--- src/rtl/freq_gate_disp.sv ---
// ---------------------------------------------------------------------------
// freq_gate_disp
//
// Gate-time controller and two-digit seven-segment display driver for a
// simple frequency counter. A fixed-length gate window enables an external
// 2-digit BCD counter. At the end of each window the BCD result and an
// overflow flag are latched and shown on a multiplexed two-digit display.
//
// Measurement cycle (repeats forever, never stalls):
//   CLEAR (1) -> GATE (GATE_CYCLES) -> HOLD (2) -> LATCH (1) -> CLEAR ...
//
// Parameters
//   GATE_CYCLES  gate-open length in clk cycles (4 .. 2^20)
//   SCAN_DIV     clk cycles each display digit is driven (2 .. 2^16)
//
// Ports
//   clk        in   reference clock, rising edge
//   clr        in   asynchronous active-high reset
//   high       in   BCD tens digit from the upstream counter
//   low        in   BCD units digit from the upstream counter
//   cn         in   carry from the upstream counter (asynchronous to clk)
//   gate       out  count-enable window, high only in GATE
//   cnt_clr    out  counter clear, high only in CLEAR
//   disp_high  out  latched tens digit
//   disp_low   out  latched units digit
//   ovf        out  latched overflow for the last gate
//   valid      out  one-cycle pulse on the cycle after LATCH
//   seg        out  segment drive, active-high, {g,f,e,d,c,b,a}
//   dig_sel    out  one-hot digit enable, bit1 tens, bit0 units
//
// Build option
//   FREQ_GATE_DISP_LZB_EN  when defined, a tens digit of 0 is blanked
//                          (unless overflow is showing).
// ---------------------------------------------------------------------------
module freq_gate_disp #(
    parameter int unsigned GATE_CYCLES = 1000,
    parameter int unsigned SCAN_DIV    = 16
) (
    input  logic       clk,
    input  logic       clr,
    input  logic [3:0] high,
    input  logic [3:0] low,
    input  logic       cn,
    output logic       gate,
    output logic       cnt_clr,
    output logic [3:0] disp_high,
    output logic [3:0] disp_low,
    output logic       ovf,
    output logic       valid,
    output logic [6:0] seg,
    output logic [1:0] dig_sel
);

    localparam int unsigned GW = $clog2(GATE_CYCLES);
    localparam int unsigned SW = $clog2(SCAN_DIV);

    localparam logic [GW-1:0] GATE_LAST = GW'(GATE_CYCLES - 1);
    localparam logic [GW-1:0] GATE_ONE  = GW'(1);
    localparam logic [SW-1:0] SCAN_LAST = SW'(SCAN_DIV - 1);
    localparam logic [SW-1:0] SCAN_ONE  = SW'(1);

    localparam logic [1:0] S_CLEAR = 2'd0;
    localparam logic [1:0] S_GATE  = 2'd1;
    localparam logic [1:0] S_HOLD  = 2'd2;
    localparam logic [1:0] S_LATCH = 2'd3;

    logic [1:0]    r_state;
    logic [1:0]    w_state_nxt;
    logic          r_run;
    logic [GW-1:0] r_gate_cnt;
    logic          r_hold_cnt;
    logic          w_gate_tc;

    logic          r_cn_meta;
    logic          r_cn_sync;
    logic          r_sticky;

    logic [3:0]    r_disp_high;
    logic [3:0]    r_disp_low;
    logic          r_ovf;
    logic          r_valid;

    logic [SW-1:0] r_scan_cnt;
    logic [1:0]    r_dig_sel;

    logic [3:0]    w_digit;
    logic [6:0]    w_seg;

    // ------------------------------------------------------------------
    // Measurement FSM
    // ------------------------------------------------------------------

    // Exit from GATE is an equality on the terminal count of a counter that
    // only ever steps by one, so it cannot be jumped over.
    assign w_gate_tc = (r_gate_cnt == GATE_LAST);

    always_comb begin
        w_state_nxt = r_state;
        case (r_state)
            // r_run is low only on the first edge after reset release, which
            // turns that edge into the start of a full 1-cycle CLEAR.
            S_CLEAR: if (r_run)      w_state_nxt = S_GATE;
            S_GATE:  if (w_gate_tc)  w_state_nxt = S_HOLD;
            S_HOLD:  if (r_hold_cnt) w_state_nxt = S_LATCH;
            S_LATCH:                 w_state_nxt = S_CLEAR;
            default:                 w_state_nxt = S_CLEAR;
        endcase
    end

    always_ff @(posedge clk or posedge clr) begin
        if (clr) begin
            r_state <= S_CLEAR;
            r_run   <= 1'b0;
        end else begin
            r_state <= w_state_nxt;
            r_run   <= 1'b1;
        end
    end

    // Gate-length counter: 0..GATE_CYCLES-1 while in GATE, parked at 0 else.
    always_ff @(posedge clk or posedge clr) begin
        if (clr) begin
            r_gate_cnt <= '0;
        end else if (r_state == S_GATE) begin
            if (w_gate_tc) begin
                r_gate_cnt <= '0;
            end else begin
                r_gate_cnt <= r_gate_cnt + GATE_ONE;
            end
        end else begin
            r_gate_cnt <= '0;
        end
    end

    // Two-cycle settle counter for HOLD.
    always_ff @(posedge clk or posedge clr) begin
        if (clr) begin
            r_hold_cnt <= 1'b0;
        end else if (r_state == S_HOLD) begin
            r_hold_cnt <= ~r_hold_cnt;
        end else begin
            r_hold_cnt <= 1'b0;
        end
    end

    assign gate    = (r_state == S_GATE);
    assign cnt_clr = (r_state == S_CLEAR);

    // ------------------------------------------------------------------
    // Carry synchronizer and overflow sticky bit
    // ------------------------------------------------------------------
    always_ff @(posedge clk or posedge clr) begin
        if (clr) begin
            r_cn_meta <= 1'b0;
            r_cn_sync <= 1'b0;
        end else begin
            r_cn_meta <= cn;
            r_cn_sync <= r_cn_meta;
        end
    end

    // CLEAR wins over a carry arriving in the same cycle.
    always_ff @(posedge clk or posedge clr) begin
        if (clr) begin
            r_sticky <= 1'b0;
        end else if (r_state == S_CLEAR) begin
            r_sticky <= 1'b0;
        end else if ((r_state == S_GATE || r_state == S_HOLD) && r_cn_sync) begin
            r_sticky <= 1'b1;
        end
    end

    // ------------------------------------------------------------------
    // Result latch and valid strobe
    // ------------------------------------------------------------------
    always_ff @(posedge clk or posedge clr) begin
        if (clr) begin
            r_disp_high <= 4'd0;
            r_disp_low  <= 4'd0;
            r_ovf       <= 1'b0;
        end else if (r_state == S_LATCH) begin
            r_disp_high <= high;
            r_disp_low  <= low;
            r_ovf       <= r_sticky;
        end
    end

    always_ff @(posedge clk or posedge clr) begin
        if (clr) begin
            r_valid <= 1'b0;
        end else begin
            r_valid <= (r_state == S_LATCH);
        end
    end

    assign disp_high = r_disp_high;
    assign disp_low  = r_disp_low;
    assign ovf       = r_ovf;
    assign valid     = r_valid;

    // ------------------------------------------------------------------
    // Display scan: free-running, independent of the measurement FSM
    // ------------------------------------------------------------------
    always_ff @(posedge clk or posedge clr) begin
        if (clr) begin
            r_scan_cnt <= '0;
            r_dig_sel  <= 2'b01;
        end else if (r_scan_cnt == SCAN_LAST) begin
            r_scan_cnt <= '0;
            r_dig_sel  <= {r_dig_sel[0], r_dig_sel[1]};
        end else begin
            r_scan_cnt <= r_scan_cnt + SCAN_ONE;
        end
    end

    assign dig_sel = r_dig_sel;

    // ------------------------------------------------------------------
    // Segment decode
    // ------------------------------------------------------------------
    function automatic logic [6:0] f_bcd_to_seg(input logic [3:0] i_val);
        logic [6:0] w_res;
        case (i_val)
            4'd0:    w_res = 7'h3F;
            4'd1:    w_res = 7'h06;
            4'd2:    w_res = 7'h5B;
            4'd3:    w_res = 7'h4F;
            4'd4:    w_res = 7'h66;
            4'd5:    w_res = 7'h6D;
            4'd6:    w_res = 7'h7D;
            4'd7:    w_res = 7'h07;
            4'd8:    w_res = 7'h7F;
            4'd9:    w_res = 7'h6F;
            default: w_res = 7'h00;  // non-BCD codes show blank
        endcase
        return w_res;
    endfunction

    always_comb begin
        w_digit = r_dig_sel[1] ? r_disp_high : r_disp_low;
        w_seg   = f_bcd_to_seg(w_digit);
`ifdef FREQ_GATE_DISP_LZB_EN
        if (r_dig_sel[1] && (r_disp_high == 4'd0)) begin
            w_seg = 7'h00;
        end
`endif
        // Overflow shows "--" on both digits, overriding everything else.
        if (r_ovf) begin
            w_seg = 7'h40;
        end
    end

    assign seg = w_seg;

endmodule

--- config.mk ---
export PLATFORM = ihp-sg13g2
export DESIGN_NAME = freq_gate_disp
export DESIGN_NICKNAME = d
export VERILOG_FILES = /design/src/rtl/freq_gate_disp.sv
export SDC_FILE = /design/constraint.sdc
export NUM_CORES = 1
export LEC_CHECK = 0
export ABC_AREA = 1
export BUFFER_PORTS_ARGS = -buffer_cell sg13g2_buf_2
export CORE_ASPECT_RATIO = 1.75
export CORE_MARGIN = 20
export CORE_UTILIZATION = 35
export DETAILED_ROUTE_END_ITERATION = 8
export PLACE_DENSITY = 0.66
export SETUP_SLACK_MARGIN = 0.2
export SYNTH_ARGS = -nofsm -noshare
export SYNTH_HDL_FRONTEND = slang
export SYNTH_SLANG_ARGS = --single-unit
--- constraint.sdc ---
create_clock -name clk -period 1.3 [get_ports clk]
set_input_delay 0.065 -clock clk [delete_from_list [all_inputs] [get_ports clk]]
set_output_delay 0.065 -clock clk [all_outputs]
set_load 0.005 [all_outputs]
--- ihp-sg13g2_excerpts/config.mk ---
# Some lines of ihp-sg13g2/config.mk
# The design's config.mk overrides what is set with ?=.
export DONT_USE_CELLS += \
sg13g2_lgcp_1 \
sg13g2_sighold \
sg13g2_slgcp_1 \
sg13g2_dfrbp_2
export CORE_MARGIN ?= 17.5
export PLACE_DENSITY ?= 0.65
export MIN_ROUTING_LAYER    ?= Metal2
export MAX_ROUTING_LAYER    ?= Metal5
--- ihp-sg13g2_excerpts/tech.lef ---
# Some lines of ihp-sg13g2/lef/sg13g2_tech.lef
LAYER Metal1
  TYPE ROUTING ;
  DIRECTION HORIZONTAL ;
  PITCH 0.42 ;
  WIDTH 0.16 ;
END Metal1
LAYER Metal2
  TYPE ROUTING ;
  DIRECTION VERTICAL ;
  PITCH 0.48 ;
  WIDTH 0.20 ;
END Metal2
LAYER Metal3
  TYPE ROUTING ;
  DIRECTION HORIZONTAL ;
  PITCH 0.42 ;
  WIDTH 0.20 ;
END Metal3
LAYER Metal4
  TYPE ROUTING ;
  DIRECTION VERTICAL ;
  PITCH 0.48 ;
  WIDTH 0.20 ;
END Metal4
LAYER Metal5
  TYPE ROUTING ;
  DIRECTION HORIZONTAL ;
  PITCH 0.42 ;
  WIDTH 0.20 ;
END Metal5
# Some lines of ihp-sg13g2/lef/sg13g2_stdcell.lef
SITE CoreSite
  CLASS CORE ;
  SIZE 0.48 BY 3.78 ;
END CoreSite
--- ihp-sg13g2_excerpts/setRC.tcl ---
# Some lines of ihp-sg13g2/setRC.tcl
# kohm/um and pF/um, for estimates until the routed wires are extracted.
set_layer_rc -layer Metal2 -resistance 2.53519E-03 -capacitance 1.69121E-04
set_layer_rc -layer Metal3 -resistance 1.54329E-03 -capacitance 1.82832E-04
set_layer_rc -layer Metal4 -resistance 6.31424E-04 -capacitance 1.66454E-04
set_layer_rc -layer Metal5 -resistance 6.84051E-04 -capacitance 8.57431E-05
set_wire_rc -signal -resistance 2.07259E-03 -capacitance 1.73072E-04
set_wire_rc -clock -resistance 2.48603E-03 -capacitance 1.44812E-04
--- ihp-sg13g2_excerpts/cells.lib ---
/* Parts of the Liberty data used for synthesis and timing (excerpt, values as in the source).
   Cells: for some kinds of gate, the type with the most total area after synthesis. Some cells of
   the worst setup path after layout are included. Some of that path's arcs have their delay table,
   with only the index points near the path's slews and loads. The other tables are samples, cut to
   their first index points. Other cells, attributes and tables are omitted. */
/* ihp-sg13g2/lib/sg13g2_stdcell_typ_1p20V_25C.lib */
library (sg13g2_stdcell_typ_1p20V_25C) {
  delay_model : table_lookup;
  capacitive_load_unit (1,pf);
  leakage_power_unit : "1pW";
  time_unit : "1ns";
  voltage_unit : "1V";
  input_threshold_pct_fall : 50;
  input_threshold_pct_rise : 50;
  nom_temperature : 25;
  nom_voltage : 1.2;
  output_threshold_pct_fall : 50;
  output_threshold_pct_rise : 50;
  slew_lower_threshold_pct_fall : 20;
  slew_lower_threshold_pct_rise : 20;
  slew_upper_threshold_pct_fall : 80;
  slew_upper_threshold_pct_rise : 80;
  operating_conditions (sg13g2_stdcell_typ_1p20V_25C) {
    process : 1;
    temperature : 25;
    voltage : 1.2;
  }
  power_lut_template (POWER_7x7ds1) {
    variable_1 : input_transition_time;
    variable_2 : total_output_net_capacitance;
  }
  lu_table_template (TIMING_DELAY_7x7ds1) {
    variable_1 : input_net_transition;
    variable_2 : total_output_net_capacitance;
  }
  power_lut_template (passive_POWER_7x1ds1) {
    variable_1 : input_transition_time;
  }
  cell (sg13g2_a21oi_2) {
    area : 14.5152;
    pin (Y) {
      direction : "output";
      function : "!((A1*A2)+B1)";
      max_capacitance : 0.6;
      timing () {
        related_pin : "A2";
        timing_sense : negative_unate;
        timing_type : combinational;
        cell_rise (TIMING_DELAY_7x7ds1) {
          index_1 ("0.0186, 0.0966");
          index_2 ("0.001, 0.0468");
          values ( \
            "0.0509954, 0.185723", \
            "0.0785486, 0.218856" \
          );
        }
      }
    }
    pin (A1) {
      direction : "input";
      capacitance : 0.00581304;
    }
    pin (A2) {
      direction : "input";
      capacitance : 0.00608028;
    }
    pin (B1) {
      direction : "input";
      capacitance : 0.00564011;
    }
  }
  cell (sg13g2_buf_2) {
    area : 9.072;
    pin (X) {
      direction : "output";
      function : "A";
      max_capacitance : 0.6;
      timing () {
        related_pin : "A";
        timing_sense : positive_unate;
        timing_type : combinational;
        cell_rise (TIMING_DELAY_7x7ds1) {
          index_1 ("0.0186, 0.0966, 0.174");
          index_2 ("0.001, 0.0468, 0.078");
          values ( \
            "0.0560683, 0.126202, 0.169967", \
            "0.0935084, 0.164723, 0.20844", \
            "0.117733, 0.190429, 0.234213" \
          );
        }
      }
    }
    pin (A) {
      direction : "input";
      capacitance : 0.00261926;
    }
  }
  cell (sg13g2_buf_8) {
    area : 23.5872;
    pin (X) {
      direction : "output";
      function : "A";
      max_capacitance : 2.4;
      timing () {
        related_pin : "A";
        timing_sense : positive_unate;
        timing_type : combinational;
        cell_rise (TIMING_DELAY_7x7ds1) {
          index_1 ("0.0186, 0.0966");
          index_2 ("0.001, 0.1872");
          values ( \
            "0.0558704, 0.128711", \
            "0.0936785, 0.167695" \
          );
        }
      }
    }
    pin (A) {
      direction : "input";
      capacitance : 0.00856578;
    }
  }
  cell (sg13g2_dfrbpq_1) {
    area : 48.9888;
    cell_leakage_power : 510.516;
    pin (Q) {
      direction : "output";
      function : "IQ";
      max_capacitance : 0.3;
    }
    pin (CLK) {
      direction : "input";
      capacitance : 0.00276968;
      internal_power () {
        rise_power (passive_POWER_7x1ds1) {
          index_1 ("0.0186, 0.0966");
          values ( \
            "0.0110468, 0.0106605" \
          );
        }
      }
    }
    pin (D) {
      direction : "input";
      capacitance : 0.00141962;
    }
    pin (RESET_B) {
      direction : "input";
      capacitance : 0.00508666;
    }
    ff (IQ,IQN) {
      clear : "RESET_B'";
      clocked_on : "CLK";
      next_state : "D";
    }
  }
  cell (sg13g2_dfrbpq_2) {
    area : 50.8032;
    pin (Q) {
      direction : "output";
      function : "IQ";
      max_capacitance : 0.6;
      timing () {
        related_pin : "CLK";
        timing_sense : non_unate;
        timing_type : rising_edge;
        cell_rise (TIMING_DELAY_7x7ds1) {
          index_1 ("0.0186, 0.0966, 0.174");
          index_2 ("0.001, 0.0468");
          values ( \
            "0.167479, 0.239245", \
            "0.205028, 0.276785", \
            "0.230715, 0.302456" \
          );
        }
      }
    }
    pin (CLK) {
      direction : "input";
      capacitance : 0.00277906;
    }
    pin (D) {
      direction : "input";
      capacitance : 0.00142328;
    }
    pin (RESET_B) {
      direction : "input";
      capacitance : 0.00513072;
    }
    ff (IQ,IQN) {
      clear : "RESET_B'";
      clocked_on : "CLK";
      next_state : "D";
    }
  }
  cell (sg13g2_inv_1) {
    area : 5.4432;
    cell_leakage_power : 63.0032;
    pin (Y) {
      direction : "output";
      function : "!(A)";
      max_capacitance : 0.3;
    }
    pin (A) {
      direction : "input";
      capacitance : 0.00286745;
    }
  }
  cell (sg13g2_nand2_1) {
    area : 7.2576;
    cell_leakage_power : 81.2456;
    pin (Y) {
      direction : "output";
      function : "!(A*B)";
      max_capacitance : 0.3;
    }
    pin (A) {
      direction : "input";
      capacitance : 0.00288593;
    }
    pin (B) {
      direction : "input";
      capacitance : 0.00297812;
    }
  }
  cell (sg13g2_nand2b_2) {
    area : 14.5152;
    pin (Y) {
      direction : "output";
      function : "!(!A_N*B)";
      max_capacitance : 0.6;
      timing () {
        related_pin : "A_N";
        timing_sense : positive_unate;
        timing_type : combinational;
        cell_fall (TIMING_DELAY_7x7ds1) {
          index_1 ("0.0186, 0.0966");
          index_2 ("0.001, 0.0468, 0.078");
          values ( \
            "0.0842136, 0.188233, 0.254974", \
            "0.122387, 0.226631, 0.293458" \
          );
        }
      }
    }
    pin (A_N) {
      direction : "input";
      capacitance : 0.00219968;
    }
    pin (B) {
      direction : "input";
      capacitance : 0.00561566;
    }
  }
  cell (sg13g2_nor2_1) {
    area : 7.2576;
    cell_leakage_power : 82.9235;
    pin (Y) {
      direction : "output";
      function : "!(A+B)";
      max_capacitance : 0.3;
      internal_power () {
        related_pin : "B";
        rise_power (POWER_7x7ds1) {
          index_1 ("0.0186, 0.0966, 0.174");
          index_2 ("0.001, 0.0234");
          values ( \
            "0.00214703, 0.00254861", \
            "0.00206685, 0.00230515", \
            "0.00221496, 0.00228389" \
          );
        }
      }
    }
    pin (A) {
      direction : "input";
      capacitance : 0.00304068;
    }
    pin (B) {
      direction : "input";
      capacitance : 0.00291906;
    }
  }
  cell (sg13g2_nor2b_1) {
    area : 9.072;
    pin (Y) {
      direction : "output";
      function : "!(A+!B_N)";
      max_capacitance : 0.3;
      timing () {
        related_pin : "B_N";
        timing_sense : positive_unate;
        timing_type : combinational;
        cell_rise (TIMING_DELAY_7x7ds1) {
          index_1 ("0.0186, 0.0966");
          index_2 ("0.001, 0.0234");
          values ( \
            "0.0718906, 0.203199", \
            "0.105429, 0.236985" \
          );
        }
      }
    }
    pin (A) {
      direction : "input";
      capacitance : 0.00292348;
    }
    pin (B_N) {
      direction : "input";
      capacitance : 0.00226593;
    }
  }
}
The excerpt's cells in the synthesized netlist
{ "synth_cell_usage": {"columns": ["cell", "n", "total_area_um2"], "rows": [
  ["dfrbpq_1", 33, 1616.6],
  ["nor2_1", 21, 152.4],
  ["nand2_1", 20, 145.2],
  ["inv_1", 25, 136.1],
  ["nor2b_1", 4, 36.3],
  ["a21oi_2", 1, 14.5],
  ["nand2b_2", 1, 14.5],
  ["buf_2", 1, 9.1],
  ["types not in the excerpt (14)", 54, 604.2],
  ["all cells", 160, 2728.9]
]} }

Slew, load and delay along the final worst setup path
Extracted parasitics: loads include the wires, and delays are computed at the effective capacitance, not at the whole load.
{ "layout_launch": {"kind": "register to output", "launch_clock_arrival_ns": 0.2166} }
{ "layout_arcs": {"columns": ["cell", "pins", "edges", "input_wire_delay_ns", "input_slew_ns", "load_cap_pF", "arc_delay_ns", "t_out_ns"], "rows": [
  ["dfrbpq_2", "CLK->Q", "rise->rise", 0.0000, 0.0369, 0.0145, 0.1974, 0.4140],
  ["buf_8", "A->X", "rise->rise", 0.0002, 0.0427, 0.0394, 0.0823, 0.4965],
  ["nor2_2", "B->Y", "rise->fall", 0.0005, 0.0327, 0.0048, 0.0285, 0.5255],
  ["nand2b_2", "A_N->Y", "fall->fall", 0.0000, 0.0274, 0.0353, 0.1658, 0.6913],
  ["buf_1", "A->X", "fall->fall", 0.0007, 0.1168, 0.0136, 0.1227, 0.8148],
  ["a21oi_2", "A2->Y", "fall->rise", 0.0001, 0.0524, 0.0124, 0.0972, 0.9120],
  ["nor2b_1", "B_N->Y", "rise->rise", 0.0002, 0.0786, 0.0057, 0.1251, 1.0373],
  ["buf_2", "A->X", "rise->rise", 0.0001, 0.0782, 0.0084, 0.0961, 1.1335]
]} }
{ "layout_capture": {"arrival_ns": 1.1336, "t_required_ns": 1.2350, "path_slack_ns": 0.1014} }

==> out/metrics.csv <==
stage;metric;value;unit
sta;unrepaired setup endpoints after global routing;true;
synth;Cells after Synth;160;
die;tap cells;0;
setup_path;Critical Path, Cell by Cell;buf_8 > nor2_2 > nand2b_2 > buf_1 > a21oi_2 > nor2b_1 > buf_2;
setup_path;Worst EP arrival;1130;ps
place;RePlAce Congestion;0.473;
setup_path;FF-to-FF setup slack;330;ps
final_layout;Syn-to-layout area delta;24.9;%
routing;vias;1172;
final_layout;nets@finish;228;
synth;Most used DFF post-synth;dfrbpq_1;
clocking;clk sinks;33;
die;die height;157;um
die;Placeable Area;7510;um2
die;Die ar.;16700;um2
min_path;Worst Hold Class;primary input to flip-flop;
final_layout;end-of-flow core utilization;45.4;%
final_layout;Final Instance Count excl. Fillers;222;
clocking;htree depth;3;
global_route;largest net degree at the start of global routing;9;
sta;Setup TNS Final;0;ps
setup_path;worst r2r dst;r_state[0];
routing;routed len/inst;21.3;um
place;cell count after placement;196;
pwr;Power Density;988;nW/um2
setup_path;worst path required time;1240;ps
place;dpl hpwl;3540;um
synth;top cell type's share of synthesized area;59.2;%
sta;Final Hold Fails;0;
global_route;Remaining Overflow, GRT;0;
setup_path;Max FO, Critical Path;8;
min_path;hold path startpoint;low[3];
sta;Final Max Slew Viols;0;
setup_path;crit end category;output pin;
synth;Mapped Nets;171;
setup_path;CP Launch Type;flip-flop;
pwr;Leak;274;nW
setup_path;worst r2r src;r_gate_cnt[0];
setup_path;slowest CP cell;dfrbpq_2;
synth;top cell type by total area after synthesis;dfrbpq_1;
clocking;clk slew on worst S/H paths;40;ps
routing;Initial DRC Count;51;
routing;DRC;0;
synth;Avg Inst Size Synth;17.1;um2
clocking;CTS max path bufs;2;
pwr;Max VDD drop;5.59;mV
sta;relative slew slack;90.6;%
sta;Tightest Pin Transition;236;ps
routing;Post-Route WL;4730;um
synth;Netlist cell types;22;
synth;cell with the most instances after synthesis;dfrbpq_1;
sta;max-fanout violation count;0;
global_route;number of global-route vias before repair;1136;
clocking;Num CTS Buffers;9;
min_path;Cells on Worst Hold Path;3;
final_layout;n_diodes;0;
sta;final worst-path cycle share;92.2;%
die;starting density of the core;36.3;%
die;Core Rows;30;
routing;antenna-violating nets left;0;
synth;Ys Warns;1;
final_layout;fillers;460;
routing;Pre-Repair DR Iteration Count;4;
job;Max Cap Viol;0;
setup_path;CP peak stage delay;200;ps
synth;sequential cell area fraction in the yosys report;59.2;%
synth;top post-synthesis cells by count;33 x dfrbpq_1, 25 x inv_1, 21 x nor2_1;
routing;vias per cell;5.28;
global_route;GRT Overall Usage;4.03;%
sta;Final min period;1200;ps
setup_path;CP Launch Point;dig_sel[1];
clocking;Clock Tree Root;buf_4;
global_route;initial antenna violation count;0;
die;Die W;107;um
sta;Max Fclk;834;MHz
status;status;finished clean;
die;IO Pins;32;
place;IO buf count;31;
final_layout;share of cells above drive strength 1;32.0;%
synth;top cells by area, synth;dfrbpq_1 59%, nor2_1 5.6%, nand2_1 5.3%, inv_1 5.0%, mux2_1 4.7%;
setup_path;end of the critical path;seg[4];
synth;FF+latch count, synth;33;
synth;Synth Cell Area;2730;um2
clocking;Clk Latency, worst-skew pair;220;ps
clocking;TritonCTS clock tree;built;
sta;endpoints failing setup;0;
setup_path;R2R depth;6;
sta;Worst Clk Skew;3.91;ps
global_route;first-pass GRT wire length;7030;um
setup_path;WS Path Type;flip-flop to output pin;
## power breakdown
group          internal (W)  switching [W]
logic              0.000502       0.000563
clock network      0.000269       0.000241
registers           0.00169       0.000102
total               0.00246       0.000906
## final cells by class
type	instances	area [um2]	share of cell area [%]
clock buffers	9	131	3.83
clock inverters	7	38.1	1.12
multi-input cells	99	1030	30.3
repair buffers	48	441	12.9
inverters	25	142	4.15
flip-flops and latches	33	1620	47.5
tie cells	1	7.26	0.213
## cell usage in the layout, fill, tap and decap left out
cell type       n
a21oi_1         5
a21oi_2         6
buf_1          12
buf_2          33
buf_4          10
buf_8           1
dfrbpq_1       32
dfrbpq_2        1
dlygate4sd3_1   1
inv_1          29
inv_2           3
mux2_1          7
nand2_1        17
nand2_2         3
nand2b_1        5
nand2b_2        2
nand3_1         2
nand4_1         2
nor2_1         18
nor2_2          3
nor2b_1         3
nor2b_2         3
nor3_1          6
nor3_2          5
nor4_2          1
o21ai_1         8
tiehi           1
xnor2_1         1
xor2_1          2
## layer usage
layer   part of all wire [%]  track usage [%]  routed length [um]  vias to the layer above
Metal5                     0                0                   0                        -
Metal4                  0.23                0                  11                        0
Metal2                    60             11.1                2830                      516
Metal3                    40             5.66                1880                        2
Metal1                     -                -                   -                      654
## per-stage QoR
stage          setup WS, ps  power, W  hold WS (ps)  instance area (um2)
3_5_place_dp            194   0.00271           156                 3040
5_1_grt                30.1   0.00355          17.8                 3410
6_report                101   0.00337          24.1                 3410
3_3_place_gp            225   0.00269           156                 3040
4_1_cts                 131   0.00336          16.9                 3370
2_1_floorplan           391   0.00229          97.2                 2730
## worst max-delay path, delay by kind of cell (launching register included)
kind,cells,cell delay [ps]
compound gates,1,100
buf+inv,3,300
flops,1,200
simple gates,3,330
## worst min-delay path by stage
stage,to
final,disp_low[3]
after global routing,disp_high[0]
after CTS,disp_low[3]
after detailed placement,r_cn_meta
after global placement,r_cn_meta
after floorplan,r_cn_meta
## state kept, by name, indices dropped and copies added (netlist names), 2 cells and up
name / flops
dig_sel: 2
disp_high: 4
r_gate_cnt: 10
disp_low: 4
r_scan_cnt: 4
r_state: 2
## cells by family after synthesis
| group | synth area share (%) |
|---|---|
| AOI/OAI and AO/OA | 6.52 |
| xor gates and xnor gates | 1.60 |
| buffers and inverters | 5.59 |
| DFF | 59.2 |
| muxes | 4.65 |
| other | 0.266 |
| and+or+nand+nor | 22.1 |
## what timing repair did
action / in CTS / in global routing
endpoints found under the hold margin: 1 / 0
gates resized for setup: 22 / 2
endpoints found under the setup margin: 7 / 13
hold buffers: 1 / 0
setup buffers: 6 / 3
pin swaps: 5 / 4
Power figures use the tool's default switching activity.
